File: config.mk
export PLATFORM = ihp-sg13g2
export DESIGN_NAME = hilbert_seq
export DESIGN_NICKNAME = d
export VERILOG_FILES = /design/src/rtl/hilbert_seq.sv
export SDC_FILE = /design/constraint.sdc
export NUM_CORES = 1
export LEC_CHECK = 0
export ABC_AREA = 0
export BUFFER_PORTS_ARGS = -buffer_cell sg13g2_buf_2
export CORE_ASPECT_RATIO = 1.25
export CORE_MARGIN = 20
export CORE_UTILIZATION = 53
export DETAILED_ROUTE_END_ITERATION = 8
export PLACE_DENSITY = 0.7
export SLEW_MARGIN = 20
export SYNTH_ARGS = -nofsm -noshare
export SYNTH_HDL_FRONTEND = slang
export SYNTH_SLANG_ARGS = --single-unit
File: constraint.sdc
create_clock -name clock -period 4.3 [get_ports clock]
set_input_delay 0.215 -clock clock [delete_from_list [all_inputs] [get_ports clock]]
set_output_delay 0.215 -clock clock [all_outputs]
set_load 0.01 [all_outputs]
File: src/rtl/hilbert_seq.sv
// Sequencer and MAC engine for the 9-tap Hilbert rotating chain.
// One sample is accepted, then the chain is rotated once around. Each tap
// that appears on chain_out is weighted by its coefficient and accumulated.
// The result is rounded, saturated and presented once on im.
module hilbert_seq #(
    parameter int                 ORDER_HF = 8,
    parameter logic signed [10:0] HA       = 11'sd245,
    parameter logic signed [10:0] HB       = 11'sd641
) (
    input  logic               clock,
    input  logic               reset,
    input  logic               in_valid,
    input  logic signed [15:0] in_sample,
    output logic               in_ready,
    output logic signed [15:0] chain_in,
    output logic               chain_en,
    output logic               cnt_stop,
    input  logic signed [15:0] chain_out,
    output logic signed [15:0] im,
    output logic               out_valid,
    output logic               ovf
);

    typedef enum logic [1:0] {IDLE, ROT, DONE} state_t;

    // Coefficients are widened to 12 bits so that negating them cannot overflow.
    localparam logic signed [11:0] CA = 12'(HA);
    localparam logic signed [11:0] CB = 12'(HB);
    localparam logic [3:0]         NTAPS = 4'(ORDER_HF + 1);

    state_t             state_q;
    logic [3:0]         cnt_q;
    logic signed [31:0] acc_q;
    logic signed [15:0] im_q;
    logic               out_valid_q;
    logic               ovf_q;

    logic [3:0]         tap;
    logic signed [11:0] coef;
    logic signed [27:0] prod;
    logic signed [31:0] acc_d;
    logic signed [31:0] rnd;
    logic signed [15:0] sat_d;
    logic               ovf_d;

    // While the chain rotates, chain_out holds tap cnt-1.
    assign tap = cnt_q - 4'd1;

    // Antisymmetric coefficient set: only taps 0, 2, 6 and 8 are non-zero.
    always_comb begin
        coef = 12'sd0;
        case (tap)
            4'd0:    coef = -CA;
            4'd2:    coef = -CB;
            4'd6:    coef = CB;
            4'd8:    coef = CA;
            default: coef = 12'sd0;
        endcase
    end

    // The 16x12 product fits in 28 bits. Nine such terms cannot overflow 32 bits.
    assign prod  = $signed({{12{chain_out[15]}}, chain_out}) * $signed({{16{coef[11]}}, coef});
    assign acc_d = acc_q + $signed({{4{prod[27]}}, prod});
    assign rnd   = (acc_d + 32'sd512) >>> 10;

    // Clip the rounded value to the 16-bit output range and flag any clipping.
    always_comb begin
        sat_d = rnd[15:0];
        ovf_d = 1'b0;
        if (rnd > 32'sd32767) begin
            sat_d = 16'sh7fff;
            ovf_d = 1'b1;
        end else if (rnd < -32'sd32768) begin
            sat_d = -16'sd32768;
            ovf_d = 1'b1;
        end
    end

    // Sequencer FSM: accept in IDLE, run one MAC per rotation in ROT, publish in DONE.
    always_ff @(posedge clock or negedge reset) begin
        if (!reset) begin
            state_q     <= IDLE;
            cnt_q       <= 4'd0;
            acc_q       <= 32'sd0;
            im_q        <= 16'sd0;
            out_valid_q <= 1'b0;
            ovf_q       <= 1'b0;
        end else begin
            case (state_q)
                IDLE: begin
                    out_valid_q <= 1'b0;
                    ovf_q       <= 1'b0;
                    if (in_valid) begin
                        cnt_q   <= NTAPS;
                        acc_q   <= 32'sd0;
                        state_q <= ROT;
                    end
                end
                ROT: begin
                    acc_q <= acc_d;
                    cnt_q <= cnt_q - 4'd1;
                    if (cnt_q == 4'd1) begin
                        im_q        <= sat_d;
                        ovf_q       <= ovf_d;
                        out_valid_q <= 1'b1;
                        state_q     <= DONE;
                    end
                end
                DONE: begin
                    out_valid_q <= 1'b0;
                    ovf_q       <= 1'b0;
                    state_q     <= IDLE;
                end
                default: state_q <= IDLE;
            endcase
        end
    end

    // in_ready is gated by reset so that it stays low while reset is held.
    assign in_ready  = reset & (state_q == IDLE);
    assign chain_en  = in_valid & in_ready;
    assign chain_in  = in_sample;
    assign cnt_stop  = (cnt_q == 4'd0);
    assign im        = im_q;
    assign out_valid = out_valid_q;
    assign ovf       = ovf_q;

endmodule

# Word level (Yosys, flattened, before mapping)
# Index checks and enable logic that the tools add are counted.
dict set report word_totals {
  ff_bits 56
  inputBits 35
  out_inout_bits 37
  wordCells 48
}
dict set report op_classes {
  addsub 3
  multipliers 1
  magnitude_cmp 2
  n_eq_ne 8
  n_mux 16
  bitwise 2
  reduce_logical 10
}
# op n
set op_table {}
lappend op_table {{$pmux 32 s2} 1}
lappend op_table {{$pmux 12 s4} 1}
lappend op_table {{$add 32x11->32 const B} 1}
lappend op_table {{$add 32x28->32} 1}
lappend op_table {{$mux 16} 2}
lappend op_table {{$mux 32} 1}
lappend op_table {{$mul 16x12->28} 1}
lappend op_table {{$gt 22x16->1 const B} 1}
lappend op_table {{$lt 22x16->1 const B} 1}
lappend op_table {{$logic_not 4->1} 2}
lappend op_table {{$pmux 4 s2} 1}
lappend op_table {{$reduce_and 2->1} 4}
lappend op_table {{$eq 4x1->1 const B} 1}
lappend op_table {{$eq 4x2->1 const B} 1}
lappend op_table {{$eq 4x3->1 const B} 1}
lappend op_table {{$eq 4x4->1 const B} 1}
lappend op_table {{$mux 1} 4}
lappend op_table {{$mux 2} 2}
lappend op_table {{$mux 4} 1}
lappend op_table {{$ne 2x2->1 const B} 2}
lappend op_table {{$pmux 1 s2} 2}
lappend op_table {{$pmux 2 s2} 1}
lappend op_table {{$reduce_bool 2->1} 2}
lappend op_table {{$sub 4x1->4 const B} 1}
lappend op_table {{other kinds (5)} 6}

# Longest topological paths before layout
# Gate-level depths: netlist of run 1.
dict set report logic_depth {
  ltp_word 11
  ltp_mapped 38
  ltp_nobuf 24
}

# Worst setup path before layout of run 1
# Ideal clock, no wire load.
dict set report synth_path {
  kind {in2reg}
  start {in chain_out[5]}
  end {reg im_q[10] (netlist: im[10])}
  setup_ns 0.122
  t_arrival_ns 4.077
  required_ns 4.178
  slack_ns 0.102
  stages 34
  n_path_buf 10
  cell_sequence {buf_2 -> buf_4 -> buf_4 -> inv_1 -> nor2_1 -> a221oi_1 -> xnor2_1 -> mux2_1 -> a22oi_1 -> buf_1 -> xnor2_1 -> xnor2_1 -> buf_1 -> xor2_1 -> buf_1 -> a21o_1 -> nand4_1 -> nand3_1 -> nand4_1 -> a221oi_1 -> o21ai_1 -> xnor2_1 -> nand3_1 -> or3_1 -> buf_4 -> nor4_2 -> nand2b_2 -> or4_1 -> buf_2 -> or2_1 -> nand3_1 -> buf_4 -> buf_8 -> o21ai_1}
}
dict set report synth_via {
  elab_chain_len 6
  elab_cells_between_ends 7
  classes_between {add/sub (2); mul (1); order compare (2); mux (2)}
}
# item line_no
set synth_rtl {}
lappend synth_rtl {{start: declaration} 18} ;# input logic signed [15:0] chain_out,
lappend synth_rtl {{$mul 16x12->28 (*)} 62} ;# assign prod = $signed({{12{chain_out[15]}}, chain_out}) * $signed({{16{coef[11]}}, coef});
lappend synth_rtl {{$add 32x28->32 (*)} 63} ;# assign acc_d = acc_q + $signed({{4{prod[27]}}, prod});
lappend synth_rtl {{$add 32x11->32 (*)} 64} ;# assign rnd = (acc_d + 32'sd512) >>> 10;
lappend synth_rtl {{$lt 22x16->1} 73} ;# end else if (rnd < -32'sd32768) begin
lappend synth_rtl {{$mux 16} 73}
lappend synth_rtl {{$mux 16 (*)} 70} ;# if (rnd > 32'sd32767) begin
lappend synth_rtl {{end signal: assignment} 103} ;# im_q <= sat_d;
lappend synth_rtl {{end: declaration} 34} ;# logic signed [15:0] im_q;
# Every way passes the cells marked *; elsewhere a longest branch is shown, timed or not.
# A chain may end at the register's enable or synchronous reset.

# Final worst setup path of run 1
dict set report layout_path {
  start {reg cnt_q[3]}
  end {reg im_q[6] (netlist: im[6])}
}
dict set report layout_via {
  elab_chain_len 9
  elab_cells_between_ends 15
  classes_between {add/sub (3); mul (1); order compare (2); eq/ne (4); mux (3); reduce/logical (2)}
}
# item line_no
set layout_rtl {}
lappend layout_rtl {{start: declaration} 32} ;# logic [3:0] cnt_q;
lappend layout_rtl {{start signal: assignment} 101} ;# cnt_q <= cnt_q - 4'd1;
lappend layout_rtl {{$sub 4x1->4} 47} ;# assign tap = cnt_q - 4'd1;
lappend layout_rtl {{$eq 4x4->1, or another cell as far along} 52} ;# case (tap)
lappend layout_rtl {{$pmux 12 s4} 52}
lappend layout_rtl {{$mul 16x12->28} 62}
lappend layout_rtl {{$add 32x28->32} 63}
lappend layout_rtl {{$add 32x11->32} 64}
lappend layout_rtl {{$lt 22x16->1} 73}
lappend layout_rtl {{$mux 16} 73}
lappend layout_rtl {{$mux 16} 70}
# Several ways; a longest one is shown, not always the timed one.

==> results_dict.tcl, run 1 <==
set metrics [dict create \
    grt_max_degree 9 \
    taps 0 \
    synth_compound_area_frac 0.2672 \
    synthSimpleGateAreaFrac 0.3351 \
    fin_ws_ns -0.2941 \
    grt_setup_unrepaired "yes" \
    first_pass_iters 6 \
    drive_gt1_frac 0.1118 \
    cts_buffers 9 \
    finalCritPeriodShare 1.068 \
    synth_xor_area_frac 0.1613 \
    drtAntennaViolNets 0 \
    place.gp.congestion 0.6013 \
    path_max_fanout 8 \
    clock_latency_ns 0.20 \
    crit_path_start_kind "register" \
    cts_tree "built" \
    critPathRequiredTime_ns 4.37 \
    clk_pin_slew_ns 0.05 \
    hold_slack_ns 0.2708 \
    synth_comb_area_leader "simple AND/OR/NAND/NOR gates" \
    hp-class "in -> async" \
    portBuffers 39 \
    first_iter_violations 2430 \
    synth_top_cell_by_area "xnor2_1" \
    fmax_mhz 217.7 \
    synth.area.top_cells "xnor2_1, dfrbpq_1, o21ai_1" \
    hold_viol_final 0 \
    place_ws_ns -0.4252 \
    wl_per_cell_um 25.91 \
    min_period_ns 4.594 \
    crit_arrival_ns 4.67 \
    status "complete, but fails checks" \
    cts_buffer_depth 2 \
    ys_types 37 \
    area_growth_pct 26.65 \
    grt_pass1_wl_um 139200 \
    ys_ff_latch 56 \
    synth_nets 2756 \
    avgSynthCellArea_um2 10.85 \
    critPathKind "reg -> reg" \
    grt_pass1_vias 20910 \
    synthesis.area_mm2 0.02953 \
    ys_seq_area_frac 0.09292 \
    core.rowCount 69 \
    final_nets 3650 \
    slew_violations 0 \
    gr-total-overflow 0 \
    synth_top_area_frac 0.1185 \
    worst_path_max_delay_cell "dfrbpq_2" \
    clock-sinks 56 \
    antenna_found_initial 0 \
    die_h_um 303.9 \
    dpl.hpwl_um 75320 \
    die_w_um 251.1 \
    grt_usage 0.1539 \
    max_stage_delay_ns 0.26 \
    layout_commonest_cell "buf_1" \
    drc 0 \
    nFillCells 2929 \
    root_buffer "buf_8" \
    vias_per_cell 6.619 \
    maxSlewHeadroom 0.8551 \
    end_kind "register" \
    fin_skew_ns 0.01578 \
    cap_violations 0 \
    cpMostUsedCell "buf_2" \
    mostFrequentLayoutCells "buf_1, o21ai_1, nand2_1" \
    drv_fanout 0 \
    start_util 0.5372 \
    synthCells 2721 \
    diodes 0 \
    vias 23920 \
    yosysWarningCount 1 \
    violations "setup timing" \
    wl_um 93600 \
    core_mm2 0.05496 \
    htreeDepth 3 \
    worst_slew_pin_slew_ns 0.3634 \
    ctsHoldBuffers 0 \
    ioPinCount 72 \
    synthMuxAreaShare 0.02090 \
    setup-violations-final 17 \
    die_area_mm2 0.07631 \
]
-- cell type report --
type | count | area (um^2) | share of cell area
clock buffers | 9 | 212.3 | 0.005677
inverters | 71 | 386.5 | 0.01033
flip-flops and latches | 56 | 2751 | 0.07356
repair buffers | 1221 | 10420 | 0.2786
multi-input cells | 2256 | 23630 | 0.6319
-- metal layers --
layer   up-vias  wire length, um  global-route usage
Metal1    11150                -                   -
Metal2    10590            43000              0.3994
Metal3     2143            32580              0.1909
Metal4       35            17840             0.05053
Metal5        -              168                   0
-- logic make-up (layout without fill, tap and decap cells) --
| group | after synthesis | count (layout) |
|---|---|---|
| AOI/OAI and AO/OA | 767 | 767 |
| muxes | 34 | 34 |
| and+or+nand+nor | 1127 | 1127 |
| xor gates and xnor gates | 328 | 328 |
| DFF | 56 | 56 |
| buffers and inverters | 409 | 1301 |
-- Yosys cell counts (all sizes together) --
library cell / n
dfrbpq: 56
buf: 338
xor2: 87
and4: 14
or4: 6
xnor2: 241
inv: 71
nor2: 224
nand2: 266
nor3: 95
or3: 19
a22oi: 74
and3: 20
nand2b: 87
nand3b: 41
nor4: 32
nand3: 94
a221oi: 74
nor2b: 59
a21o: 108
o21ai: 292
a21oi: 219
and2: 80
or2: 56
mux2: 34
nand4: 34
-- worst max-delay path, delay by kind of cell (launching register included) --
family,cells,cell delay (ns)
flops,1,0.26
xor+xnor,6,1.11
buf+inv,8,0.83
simple gates,8,1.07
compound gates,8,0.92
mux,2,0.28
-- worst paths after layout --
path                       startpoint        to  slack, ns  cells after the start
min                             reset  acc_q[1]       0.27                      1
max reg2reg                  cnt_q[3]     im[6]      -0.29                     32
max                          cnt_q[3]     im[6]      -0.29                     32
min reg2reg                     im[5]     im[5]       0.29                      2
max in group asynchronous       reset     im[4]       3.16                      4
min in group clock              im[5]     im[5]       0.29                      2
-- state kept, by name, indices dropped and copies added, names as in the netlist --
name	flops
im	16
ovf	1
acc_q	32
state_q	2
out_valid	1
cnt_q	4
-- stage by stage --
| stage | setup TNS, ns | instances | utilization | cell area, um^2 |
|---|---|---|---|---|
| after floorplan | 0 | 2721 | - | 29530 |
| after global placement | -3.183 | 3419 | 0.6314 | 34700 |
| after CTS | -0.3917 | 3568 | 0.6700 | 36820 |
| final | -4.395 | 3613 | 0.6804 | 37390 |
| after global routing | -9.706 | 3613 | 0.6804 | 37390 |
| after detailed placement | -6.740 | 3419 | 0.6314 | 34700 |
-- repair_timing --
item / in CTS / in global routing
setup buffers: 142 / 55
pin swaps: 168 / 113
endpoints found under the setup margin: 18 / 20
resized for setup: 158 / 40
Power of run 1 is not shown: default switching activity piles up to over one toggle a cycle in this logic, so the estimate is an artifact.
==> run 2: changes to the inputs <==
- RECOVER_POWER: not set -> 25
==> results_dict.tcl, run 2 (synthesized netlist as in run 1, its figures left out) <==
set metrics [dict create \
    worst_slew_pin_slew_ns 0.3497 \
    fin_skew_ns 0.01627 \
    drtAntennaViolNets 0 \
    grt_setup_unrepaired "yes" \
    slew_violations 0 \
    die_w_um 251.1 \
    taps 0 \
    top_layer_used "Metal5" \
    wl_per_cell_um 25.87 \
    cts_buffers 9 \
    critPathRequiredTime_ns 4.37 \
    grt_usage 0.1539 \
    cp.buffers_inverters 6 \
    crit_arrival_ns 4.67 \
    diodes 0 \
    cts_tree "built" \
    setup-violations-final 17 \
    fin_ws_ns -0.2961 \
    drc 0 \
    grt_max_degree 9 \
    cpMostUsedCell "xnor2_1" \
    first_iter_violations 2417 \
    finalCritPeriodShare 1.069 \
    max_stage_delay_ns 0.27 \
    cap_violations 0 \
    clk_pin_slew_ns 0.05 \
    core.rowCount 69 \
    place.gp.congestion 0.6013 \
    drv_fanout 0 \
    htreeDepth 3 \
    dpl.hpwl_um 75320 \
    critPathKind "reg -> reg" \
    nFillCells 2927 \
    clock-sinks 56 \
    ctsHoldBuffers 0 \
    fmax_mhz 217.6 \
    worst_path_max_delay_cell "dfrbpq_2" \
    root_buffer "buf_8" \
    status "complete, but fails checks" \
    grt_pass1_vias 20910 \
    largest_reg_flops 32 \
    cts_buffer_depth 2 \
    core_mm2 0.05496 \
    end_kind "register" \
    min_period_ns 4.596 \
    die_h_um 303.9 \
    wl_metal3_um 32550 \
    gr-total-overflow 0 \
    path_max_fanout 8 \
    hp-class "reg -> reg" \
    violations "setup timing" \
    vias_per_cell 6.612 \
    ioPinCount 72 \
    drive_gt1_frac 0.1110 \
    grt_pass1_wl_um 139200 \
    layout_commonest_cell "buf_1" \
    maxSlewHeadroom 0.8605 \
    vias 23890 \
    portBuffers 39 \
    wl_metal4_um 17740 \
    wl_um 93480 \
    critPathTopFamily "compound AO/OA/AOI/OAI gates" \
    first_pass_iters 5 \
    start_util 0.5372 \
    die_area_mm2 0.07631 \
    area_growth_pct 26.63 \
    antenna_found_initial 0 \
    wl_metal2_um 43000 \
    regMostFlops "acc_q" \
    final_nets 3650 \
    hold_viol_final 0 \
    mostFrequentLayoutCells "buf_1, o21ai_1, nand2_1" \
    crit_path_start_kind "register" \
    place_ws_ns -0.4252 \
    clock_latency_ns 0.20 \
]
[run 2: final cells by class]
class,count,area [um^2],area share
Timing Repair Buffer,1221,10410,0.2784
Inverter,71,386.5,0.01034
Multi-Input combinational cell,2256,23630,0.6320
Clock buffer,9,212.3,0.005678
Sequential cell,56,2751,0.07357
[run 2: through the flow]
step,hold WS [ns],cell area [um^2],cells,setup TNS (ns),util
2_1_floorplan,0.2624,29530,2721,0,-
3_3_place_gp,0.2737,34700,3419,-3.183,0.6314
3_5_place_dp,0.2750,34700,3419,-6.740,0.6314
4_1_cts,0.2637,36820,3568,-0.3917,0.6700
5_1_grt,0.3015,37390,3613,-9.706,0.6803
6_report,0.2855,37390,3613,-4.430,0.6803
[run 2: repair_timing]
item | CTS | global route
setup endpoints to repair | 18 | 20
pin swaps | 168 | 113
gates resized for setup | 158 | 40
setup buffers | 142 | 55
[run 2: final timing paths]
kind	start	endpoint	slack, ns	cells past startpoint
max reg2reg	cnt_q[3]	im[6]	-0.30	30
min reg2reg	im[10]	im[10]	0.29	2
min	im[10]	im[10]	0.29	2
max	cnt_q[3]	im[6]	-0.30	30
min in group asynchronous	reset	acc_q[1]	0.37	1
max in group asynchronous	reset	im[4]	3.07	4
[run 2: tightest hold or removal path: cells and delay by family, from the launching register on]
family,cells,cell delay (ns)
flip-flops,1,0.18
AND/OR/NAND/NOR,1,0.04
AO/OA/AOI/OAI,1,0.04
[run 2: per-layer routing]
metal | global-route usage | up-vias
Metal1 | - | 11140
Metal2 | 0.3994 | 10590
Metal3 | 0.1909 | 2112
Metal4 | 0.05053 | 48
Metal5 | 0 | -
Power of run 2 is left out for the same reason.
==> run 3: changes to the inputs <==
- RECOVER_POWER: 25 -> 50
==> results_dict.tcl, run 3 (synthesized netlist as in run 1, its figures left out) <==
set metrics [dict create \
    grt_pass1_vias 20910 \
    start_util 0.5372 \
    taps 0 \
    setup-violations-final 17 \
    die_area_mm2 0.07631 \
    clock_latency_ns 0.20 \
    critPathRequiredTime_ns 4.37 \
    clock-sinks 56 \
    vias_per_cell 6.609 \
    multiInputGateArea_mm2 0.02363 \
    htreeDepth 3 \
    min_period_ns 4.582 \
    crit_arrival_ns 4.66 \
    fin_ws_ns -0.2818 \
    root_buffer "buf_8" \
    largest_reg_flops 32 \
    die_w_um 251.1 \
    grt_usage 0.1539 \
    cpMostUsedCell "xnor2_1" \
    finalCritPeriodShare 1.066 \
    clk_pin_slew_ns 0.05 \
    post-route-util 0.6798 \
    dpl.hpwl_um 75320 \
    wl_per_cell_um 25.88 \
    portBuffers 39 \
    diodes 0 \
    antenna_found_initial 0 \
    cts_tree "built" \
    hold_viol_final 0 \
    dp_cells 3419 \
    cap_violations 0 \
    max_stage_delay_ns 0.27 \
    grt_setup_unrepaired "yes" \
    first_pass_iters 5 \
    ioPinCount 72 \
    die_h_um 303.9 \
    maxSlewHeadroom 0.8625 \
    ctsHoldBuffers 0 \
    end_kind "register" \
    regMostFlops "acc_q" \
    path_max_fanout 8 \
    fin_skew_ns 0.01520 \
    wl_metal2_um 42600 \
    vias 23880 \
    final_nets 3650 \
    fin_cells 3613 \
    cts_buffer_depth 2 \
    grt_pass1_wl_um 139200 \
    seqCellArea_mm2 0.002751 \
    crit_path_start_kind "register" \
    nFillCells 2934 \
    critPathKind "reg -> reg" \
    hp-class "reg -> reg" \
    violations "setup timing" \
    drive_gt1_frac 0.1066 \
    fmax_mhz 218.3 \
    cts_buffers 9 \
    first_iter_violations 2483 \
    worst_slew_pin_slew_ns 0.3448 \
    hold_depth 2 \
    mostFrequentLayoutCells "buf_1, o21ai_1, nand2_1" \
    drc 0 \
    wl_metal3_um 32430 \
    drtAntennaViolNets 0 \
    place.gp.congestion 0.6013 \
    gr-total-overflow 0 \
    wl_metal4_um 18220 \
    core.rowCount 69 \
    drv_fanout 0 \
    status "complete, but fails checks" \
    area_growth_pct 26.53 \
    grt_max_degree 9 \
    worstRegToRegCells 31 \
    wl_um 93490 \
    slew_violations 0 \
    layout_commonest_cell "buf_1" \
    core_mm2 0.05496 \
    top_layer_used "Metal5" \
    worst_path_max_delay_cell "dfrbpq_2" \
]
-- run 3: cell count changes in the layout (fill, tap and decap cells not counted) --
cell,delta
buf_1,+16
buf_2,-16
-- run 3: metrics by stage --
stage	hold WS [ns]	area, um^2	setup WS [ns]	setup TNS, ns
2_1_floorplan	0.2624	29530	0.1019	0
3_3_place_gp	0.2737	34700	-0.2094	-3.183
3_5_place_dp	0.2750	34700	-0.4252	-6.740
4_1_cts	0.2637	36820	-0.04202	-0.3917
5_1_grt	0.3015	37360	-0.5797	-9.706
6_report	0.2836	37360	-0.2818	-4.068
-- run 3: layer usage --
layer / vias up / GRT usage
Metal5: - / 0
Metal4: 57 / 0.05053
Metal3: 2144 / 0.1909
Metal2: 10530 / 0.3994
Metal1: 11150 / -
-- run 3: area by class of cell --
cell class | count | share of cell area
multi-input combinational | 2256 | 0.6325
timing repair buffer | 1221 | 0.2779
sequential | 56 | 0.07362
inverter | 71 | 0.01034
clock buffer | 9 | 0.005682
-- run 3: path summary, 6_finish.rpt --
path	slack [ns]	startpoint	end
setup / recovery	-0.28	cnt_q[3]	im[6]
min in group asynchronous	0.37	reset	acc_q[1]
hold / removal	0.28	im[5]	im[5]
hold reg to reg	0.28	im[5]	im[5]
setup reg to reg	-0.28	cnt_q[3]	im[6]
max in group asynchronous	3.06	reset	im[4]
-- run 3: repair_timing --
item,CTS,global route
endpoints found under the setup margin,18,20
pin swaps,168,113
cloned,0,0
setup buffers,142,55
resized for setup,158,40
-- run 3: critical path: cells and delay by family, from the launching register on --
| family | cells | cell delay (ns) |
|---|---|---|
| compound gates | 10 | 1.42 |
| xor+xnor | 8 | 1.22 |
| buf+inv | 7 | 0.77 |
| simple gates | 5 | 0.68 |
| flops | 1 | 0.27 |
| mux | 1 | 0.11 |
Power of run 3 is left out for the same reason.
